### src/rtl/seq_right_shifter_pkg.sv
// Shared definitions for the shifter unit: default widths and the right-shifter state encoding.
package seq_right_shifter_pkg;

    localparam int WIDTH_DEF = 16;
    localparam int MAG_W_DEF = 4;

    typedef enum logic [1:0] {
        S_IDLE  = 2'd0,
        S_SHIFT = 2'd1,
        S_DONE  = 2'd2
    } state_t;

endpackage

### src/rtl/seq_right_shifter_rshift1.sv
// Combinational one-place right shift; the vacated MSB takes the fill bit.
module seq_right_shifter_rshift1 #(
    parameter int WIDTH = 16
) (
    input  logic [WIDTH-1:0] din,
    input  logic             fill,
    output logic [WIDTH-1:0] dout
);

    genvar gi;
    generate
        for (gi = 0; gi < WIDTH - 1; gi++) begin : g_bit
            assign dout[gi] = din[gi+1];
        end
    endgenerate

    assign dout[WIDTH-1] = fill;

endmodule

### src/rtl/seq_right_shifter.sv
// Iterative right shifter: one place per clock, logical or arithmetic, start/busy/done handshake.
module seq_right_shifter
    import seq_right_shifter_pkg::*;
#(
    parameter int WIDTH = WIDTH_DEF,
    parameter int MAG_W = MAG_W_DEF
) (
    input  logic             clk,
    input  logic             rst,
    input  logic             start,
    input  logic [WIDTH-1:0] A,
    input  logic [MAG_W-1:0] mag,
    input  logic             arith,
    output logic             busy,
    output logic             done,
    output logic [WIDTH-1:0] Q
);

    state_t           state_reg, state_next;
    logic [WIDTH-1:0] work_reg, work_next;
    logic [MAG_W-1:0] cnt_reg, cnt_next;
    logic             mode_reg, mode_next;
    logic [WIDTH-1:0] q_reg, q_next;
    logic [WIDTH-1:0] shifted;
    logic             fill;

    assign fill = mode_reg & work_reg[WIDTH-1];

    seq_right_shifter_rshift1 #(.WIDTH(WIDTH)) u_rshift1 (
        .din  (work_reg),
        .fill (fill),
        .dout (shifted)
    );

    always_ff @(posedge clk) begin
        if (rst) begin
            state_reg <= S_IDLE;
            work_reg  <= '0;
            cnt_reg   <= '0;
            mode_reg  <= 1'b0;
            q_reg     <= '0;
        end else begin
            state_reg <= state_next;
            work_reg  <= work_next;
            cnt_reg   <= cnt_next;
            mode_reg  <= mode_next;
            q_reg     <= q_next;
        end
    end

    always_comb begin
        state_next = state_reg;
        work_next  = work_reg;
        cnt_next   = cnt_reg;
        mode_next  = mode_reg;
        q_next     = q_reg;
        case (state_reg)
            S_IDLE: begin
                if (start) begin
                    work_next = A;
                    cnt_next  = mag;
                    mode_next = arith;
                    if (mag == '0) begin
                        // Zero-place request completes straight away with the operand unchanged.
                        q_next     = A;
                        state_next = S_DONE;
                    end else begin
                        state_next = S_SHIFT;
                    end
                end
            end
            S_SHIFT: begin
                work_next = shifted;
                cnt_next  = cnt_reg - MAG_W'(1);
                if (cnt_reg == MAG_W'(1)) begin
                    q_next     = shifted;
                    state_next = S_DONE;
                end
            end
            S_DONE:  state_next = S_IDLE;
            default: state_next = S_IDLE;
        endcase
    end

    assign busy = (state_reg == S_SHIFT);
    assign done = (state_reg == S_DONE);
    assign Q    = q_reg;

endmodule

### config.mk
export PLATFORM = ihp-sg13g2
export DESIGN_NAME = seq_right_shifter
export DESIGN_NICKNAME = d
export VERILOG_FILES = /design/src/rtl/seq_right_shifter_pkg.sv /design/src/rtl/seq_right_shifter_rshift1.sv /design/src/rtl/seq_right_shifter.sv
export SDC_FILE = /design/constraint.sdc
export NUM_CORES = 1
export LEC_CHECK = 0
export BUFFER_PORTS_ARGS = -buffer_cell sg13g2_buf_4
export CAP_MARGIN = 20
export CORE_AREA = 18 18 98 101
export CTS_CLUSTER_SIZE = 7
export DETAILED_ROUTE_END_ITERATION = 16
export DIE_AREA = 0 0 116 119
export PLACE_DENSITY = 0.85
export SYNTH_ARGS = -nofsm -noshare
export SYNTH_HDL_FRONTEND = slang
export SYNTH_SLANG_ARGS = --single-unit
### constraint.sdc
create_clock -name clk -period 1.5 [get_ports clk]
set_input_delay 0.15 -clock clk [delete_from_list [all_inputs] [get_ports clk]]
set_output_delay 0.15 -clock clk [all_outputs]
set_load 0.02 [all_outputs]
==> results of run 1 <==
[kinds of logic (layout without fill, tap and decap cells)]
| group | count (synthesis) | count (layout) | share of synthesized area, % |
|---|---|---|---|
| other cells | 1 | 38 | 0.197 |
| mux | 32 | 32 | 16.1 |
| simple gates | 104 | 104 | 24.6 |
| compound gates | 15 | 15 | 4.04 |
| flops | 38 | 38 | 50.5 |
| buf+inv | 16 | 74 | 4.63 |
[through the flow]
stage	worst slack (ns)	std cells	hold slack, ns	util (%)
after global routing	0.262	301	0.0784	74.0
final	0.329	301	0.0891	74.0
after global placement	0.335	290	0.300	71.7
after detailed placement	0.313	290	0.304	71.7
after CTS	0.332	301	0.0828	74.0
after floorplan	0.502	243	0.263	-
[critical path, stage by stage, from the launching register on]
cell and delay (ns):
dfrbpq_1 0.26, nand2b_1 0.15, buf_1 0.22, mux2_1 0.22
nor2b_1 0.08, mux2_2 0.13
[path summary, 6_finish.rpt]
kind	startpoint	slack [ns]	endpoint	cells past startpoint
max	state_reg[1]	0.33	Q[6]	5
min	rst	0.09	work_reg[5]	2
max reg2reg	state_reg[1]	0.33	Q[6]	5
min reg2reg	work_reg[1]	0.32	work_reg[1]	2
[cells in the mapped netlist]
master,number
o21ai_1,4
or4_1,2
or3_1,3
a221oi_1,2
and3_1,1
nor2b_2,1
buf_8,3
a22oi_1,1
dfrbpq_1,38
nand3_1,1
nand2b_1,3
buf_2,1
mux2_2,6
nand2_1,6
inv_1,2
buf_4,1
mux2_1,26
buf_1,8
and2_1,2
tiehi,1
nor2_2,1
nand2_2,1
nand3b_1,1
nor2_1,35
inv_2,1
a21oi_1,8
nor3_1,15
nor2b_1,32
[power groups by stage]
stage | Clock [mW] | Sequential, mW | Combinational [mW]
6_report | 0.456 | 1.50 | 0.341
5_1_grt | 0.508 | 1.50 | 0.377
4_1_cts | 0.467 | 1.50 | 0.341
3_5_place_dp | 0 | 1.51 | 0.339
3_3_place_gp | 0 | 1.51 | 0.331
2_1_floorplan | 0 | 1.51 | 0.242
[cell usage in the layout (no fill, tap or decap)]
| cell | count |
|---|---|
| nand3_1 | 1 |
| dfrbpq_1 | 38 |
| and3_1 | 1 |
| inv_1 | 4 |
| a21oi_1 | 8 |
| mux2_2 | 6 |
| or3_1 | 3 |
| nand3b_1 | 1 |
| inv_2 | 1 |
| mux2_1 | 26 |
| nor3_1 | 15 |
| or4_1 | 2 |
| buf_2 | 2 |
| and2_1 | 2 |
| nand2b_1 | 3 |
| buf_4 | 50 |
| a22oi_1 | 1 |
| nand2_1 | 6 |
| a221oi_1 | 2 |
| tiehi | 38 |
| nor2b_1 | 32 |
| o21ai_1 | 4 |
| nor2_2 | 1 |
| nor2b_2 | 1 |
| nor2_1 | 35 |
| buf_1 | 17 |
| nand2_2 | 1 |
[area by class of cell]
| cell class | count | area, µm² |
|---|---|---|
| sequential | 38 | 1860 |
| multi-input combinational | 151 | 1650 |
| fill | 287 | 1650 |
| timing repair buffer | 60 | 737 |
| tie | 38 | 276 |
| clock buffer | 9 | 131 |
| inverter | 3 | 18.1 |
| clock inverter | 2 | 10.9 |
[layer usage]
layer | vias up | wire (µm)
Metal1 | 875 | -
Metal2 | 671 | 3550
Metal3 | 44 | 2600
Metal4 | 0 | 171
Metal5 | - | 0
==> results.md, run 1 <==
* Internal power at between 1.5 and 2 mW
* Max Freq at approximately 850 MHz
* Largest net degree at the start of global routing at 9
* Req. time, crit path at about 1.6 ns
* Core Area at 6330 µm²
* Grt ovf at 0
* DRC Markers at 0
* Starting Density at 58.3%
* Combinational Power Share at between 10 and 15%
* Main area contributors after synthesis: dfrbpq_1, mux2_1, nor2b_1
* Synth cell types at 28
* Max Cap Viol at 0
* CTS tree: done
* GRT Total Usage at 6.88%
* Via count at around 1600
* Post-Syn Instances at around 200
* Worst Hold Class: input pin to flop
* Metal3 Use GR at under 10%
* Fin nets at around 330
* Seq cells post-synth at 38
* Die Y at approximately 120 µm
* Largest register FFs at 16
* Final Hold Fails at 0
* Final Max Tran Viols at 0
* Dpl cell area at approximately 4500 µm²
* Grt Metal4 use at 0.105%
* Clk pwr share at a little under 20%
* Full die area at ~14000 µm²
* RePlAce Congestion at 0.469
* Routing usage on Metal2 at around a fifth
* Sequential share of power at between 60 and 70%
* Clk root buf: buf_4
* Register area share after synthesis at 50.5%
* Drt first pass iters at 4
* Std cell rows at 21
* Least-Margin Pin Slew at 0.204 ns
* Clock Tree Buf Depth at 2
* Share of cells above drive strength 1 at roughly a fifth
* Clk_skew at around 0.0067 ns
* Setup TNS Final at 0 ns
* First-pass GRT wire length at 10600 µm
* Tap cells at 0
* Antenna cells at 0
* DRT iter0 DRCs at 140
* Post-Syn Area at 3690 µm²
* HPWL after DPL at ~5100 µm
* Crit-path max FO at 8
* Average cell area after synthesis at ~18 µm²
* Setup crit end kind: flop
* Net Sw Frac at between 10% and 20%
* RSZ-0062 raised after global routing: false
* Setup violations, final at 0
* CP Class: flop to flop
* Synth-to-Final Area Change at 27.0%
* Busiest grt layer: Metal2
* CTS H-Tree Depth at 3
* Initial antenna violation count at 0
* Worst vdd ir at between 0.003 and 0.004 V
* Wire per inst at roughly 21 µm
* Status: finished clean
* Min Tclk post-route at between 1 and 1.5 ns
* # resized after CTS at 0
* P_sw at between 0.4 and 0.5 mW
* Cell accounting for the most synthesized area: dfrbpq_1
* Final wirelength at 6320 µm
* Power Density at approximately 490 nW/µm²
* Crit start category: flop
* Port bufs at 41
* Slew headroom at around 90%
* CTS sink count at 38
* LEAKAGE at 134 nW
* Post-CTS setup buffer count at 0
* Final worst-path cycle share at between 70% and 80%
* Synth Warn # at 1
* Num CTS Buffers at 9
* Ports at 42
* Vias/cell at 5.28
* Vias in the first global route at 1699
* Die W at about 120 µm
* Worst EP arrival at approximately 1.3 ns
* Hold_buf cts at 0
* Worst-Skew Late Latency at between 0.2 and 0.25 ns
* Overall power at ~2.3 mW
* Top cell type's share of synthesized area at slightly above 50%
* Detail Route Antenna Nets at 0
* Final instance area at between 4000 and 5000 µm²
* Max-fanout violation count at 0
* Clk pin slew, worst setup/hold paths at about 0.05 ns
Note: power is estimated with default switching activity, not from simulation.
==> inputs of run 2 (changes only) <==
- CORE_AREA: 18 18 98 101 -> 18 18 101 104
- DIE_AREA: 0 0 116 119 -> 0 0 119 122
- PLACE_DENSITY: 0.85 -> 0.8
- clock period: 1.5 -> 1.1 ns (I/O delays scaled with it)
==> run 2 against run 1 <==
Against the previous run: worst hold slack about the same; die area is 5.2% higher; register-to-register slack worse by 0.25 ns; combinational power is 40% higher; power up 36%.
==> results.md, run 2 (synthesis gave the netlist of run 1 again) <==
* Status: finished clean
* CP Launch Point: cnt_reg[0]
* Least-Margin Pin Slew at 0.176 ns (-0.0279 ns)
* Setup violations, final at 0 (unchanged)
* Initial antenna violation count at 0 (unchanged)
* Net Sw Frac at 18.0% (-0.43 points)
* Worst vdd ir at 0.00425 V (+6.5%)
* Setup crit end kind: flop
* Ports at 42 (unchanged)
* Starting Density at 53.7% (-4.6 points)
* Min Tclk post-route at 1.02 ns (-0.149 ns)
* Worst Hold Class: input pin to flop
* Num CTS Buffers at 9 (unchanged)
* Synth-to-Final Area Change at 28.7%
* Reg2Reg Setup Slack at 0.08 ns (-0.25 ns)
* Max Cap Viol at 0 (unchanged)
* Setup TNS Final at 0 ns (unchanged)
* Crit path cell chain: nand2b_1, or4_1, nand2_2, buf_2, mux2_2
* RePlAce Congestion at 0.469 (about the same)
* Slew headroom at 93.0% (+1.1 points)
* Clk pwr share at 19.4% (-0.5 points)
* Commonest non-fill, non-tap cell in the layout: buf_4
* R2r startpoint: cnt_reg[0]
* Core Area at 6870 µm² (+8.5%)
* LEAKAGE at 161 nW (+21%)
* Drt first pass iters at 4 (unchanged)
* Vias in the first global route at 1680 (-1.1%)
* Clock Tree Buf Depth at 2 (unchanged)
* Vias/cell at 5.16 (-2.3%)
* Most frequent cells in the layout: buf_4, tiehi, dfrbpq_1
* Combinational Power Share at 15.3% (+0.5 points)
* Worst-Skew Late Latency at 0.22 ns (about the same)
* HPWL after DPL at 5210 µm (+2.5%)
* Req. time, crit path at 1.21 ns (-0.39 ns)
* Crit start category: flop
* Final Hold Fails at 0 (unchanged)
* Max Freq at 979 MHz (+15%)
* DRC Markers at 0 (unchanged)
* Final setup margin at 0.0781 ns (-0.251 ns)
* Clk pin slew, worst setup/hold paths at 0.04 ns (about the same)
* Tap cells at 0 (unchanged)
* Fin nets at 330 (+1.5%)
* CP Class: flop to flop
* Clk root buf: buf_4
* Worst EP arrival at 1.13 ns (-0.14 ns)
* Reg2Reg Capture Point: Q[5]
* Largest net degree at the start of global routing at 9 (unchanged)
* Final wirelength at 6380 µm (+0.93%)
* DRT iter0 DRCs at 98 (-30%)
* Full die area at 14500 µm² (+5.2%)
* Internal power at 2.57 mW (+37%)
* Antenna cells at 0 (unchanged)
* Max-fanout violation count at 0 (unchanged)
* First-pass GRT wire length at 10300 µm (-2.6%)
* Final Max Tran Viols at 0 (unchanged)
* Clk_skew at 0.00526 ns (-0.00142 ns)
* Hold_buf cts at 0 (unchanged)
* Port bufs at 41 (unchanged)
* Crit path capture: Q[5]
* RSZ-0062 raised after global routing: false
* GRT Total Usage at 6.60% (-0.27 points)
* Share of cells above drive strength 1 at 23.2% (+2.6 points)
* Die W at 119 µm (+2.6%)
* P_sw at 0.562 mW (+33%)
* Std cell rows at 22 (+4.8%)
* Final worst-path cycle share at 92.9% (+15 points)
* Wire per inst at 20.8 µm (-0.72%)
* Worst path slowest cell: dfrbpq_1
* Crit-path max FO at 5 (-3)
* Largest register FFs at 16 (unchanged)
* CTS tree: done
* Detail Route Antenna Nets at 0 (unchanged)
* Slowest stage delay, CP at 0.23 ns (-0.03 ns)
* Power Density at 660 nW/µm² (+35%)
* CTS sink count at 38 (unchanged)
* Via count at 1579 (-0.69%)
* Pre-CTS setup slack at 0.0307 ns (-0.282 ns)
* Worst Reg-to-Reg Cells at 5 (unchanged)
* Die Y at 122 µm (+2.5%)
* CTS H-Tree Depth at 3 (unchanged)
* Grt ovf at 0 (unchanged)
* Sequential share of power at 65.3% (about the same)
-- run 2: changes by cell type in the layout (fill, tap and decap cells not counted) --
cell,previous run,this run
buf_1,17,14
buf_2,2,8
buf_4,50,52
dfrbpq_1,38,37
dfrbpq_2,0,1
-- run 2: how the worst min path moves through the flow --
stage	cells after the start	slack (ns)	from	endpoint
after global placement	3	0.30	mag[0]	cnt_reg[0]
after global routing	3	0.08	mag[3]	cnt_reg[3]
after detailed placement	2	0.31	work_reg[2]	work_reg[2]
after floorplan	2	0.22	mag[0]	cnt_reg[0]
final	3	0.09	mag[3]	cnt_reg[3]
after CTS	3	0.08	mag[0]	cnt_reg[0]
-- run 2: cell type report --
cell class	instances	area, µm²
fill	344	2120
sequential	38	1860
multi-input combinational	151	1650
timing repair buffer	65	798
tie	38	276
clock buffer	9	131
inverter	3	18.1
clock inverter	2	10.9
-- run 2: layer usage --
metal	up-vias	part of all wire (%)	wire length (µm)	GRT usage, %
Metal1	884	-	-	-
Metal2	666	57	3660	17.8
Metal3	29	41	2610	9.76
Metal4	0	1.6	100	0
Metal5	-	0	0	0
-- run 2: power by group through the flow --
stage,sequential [mW],clock [mW],combinational [mW]
after floorplan,2.06,0,0.329
after global routing,2.05,0.686,0.526
after global placement,2.06,0,0.460
after CTS,2.04,0.626,0.473
final,2.04,0.606,0.478
after detailed placement,2.07,0,0.471
-- run 2: worst max-delay path: cells and delay by family (launching register included) --
kind,cells,cell delay [ns]
buf+inv,1,0.12
flops,1,0.23
mux,1,0.19
simple gates,3,0.36
-- run 2: metrics by stage --
stage	utilization [%]	hold slack, ns	total power, mW	area [µm²]	cells
floorplan	-	0.223	2.39	3950	243
global placement	66.8	0.299	2.52	4580	295
detailed placement	66.8	0.306	2.54	4580	295
CTS	68.8	0.0763	3.14	4720	306
global route	69.1	0.0822	3.26	4740	306
finish	69.1	0.0889	3.13	4740	306
-- run 2: what timing repair did --
action                                  CTS  global route
setup buffers                             0             0
resized for setup                         0             6
endpoints found under the setup margin    0            25
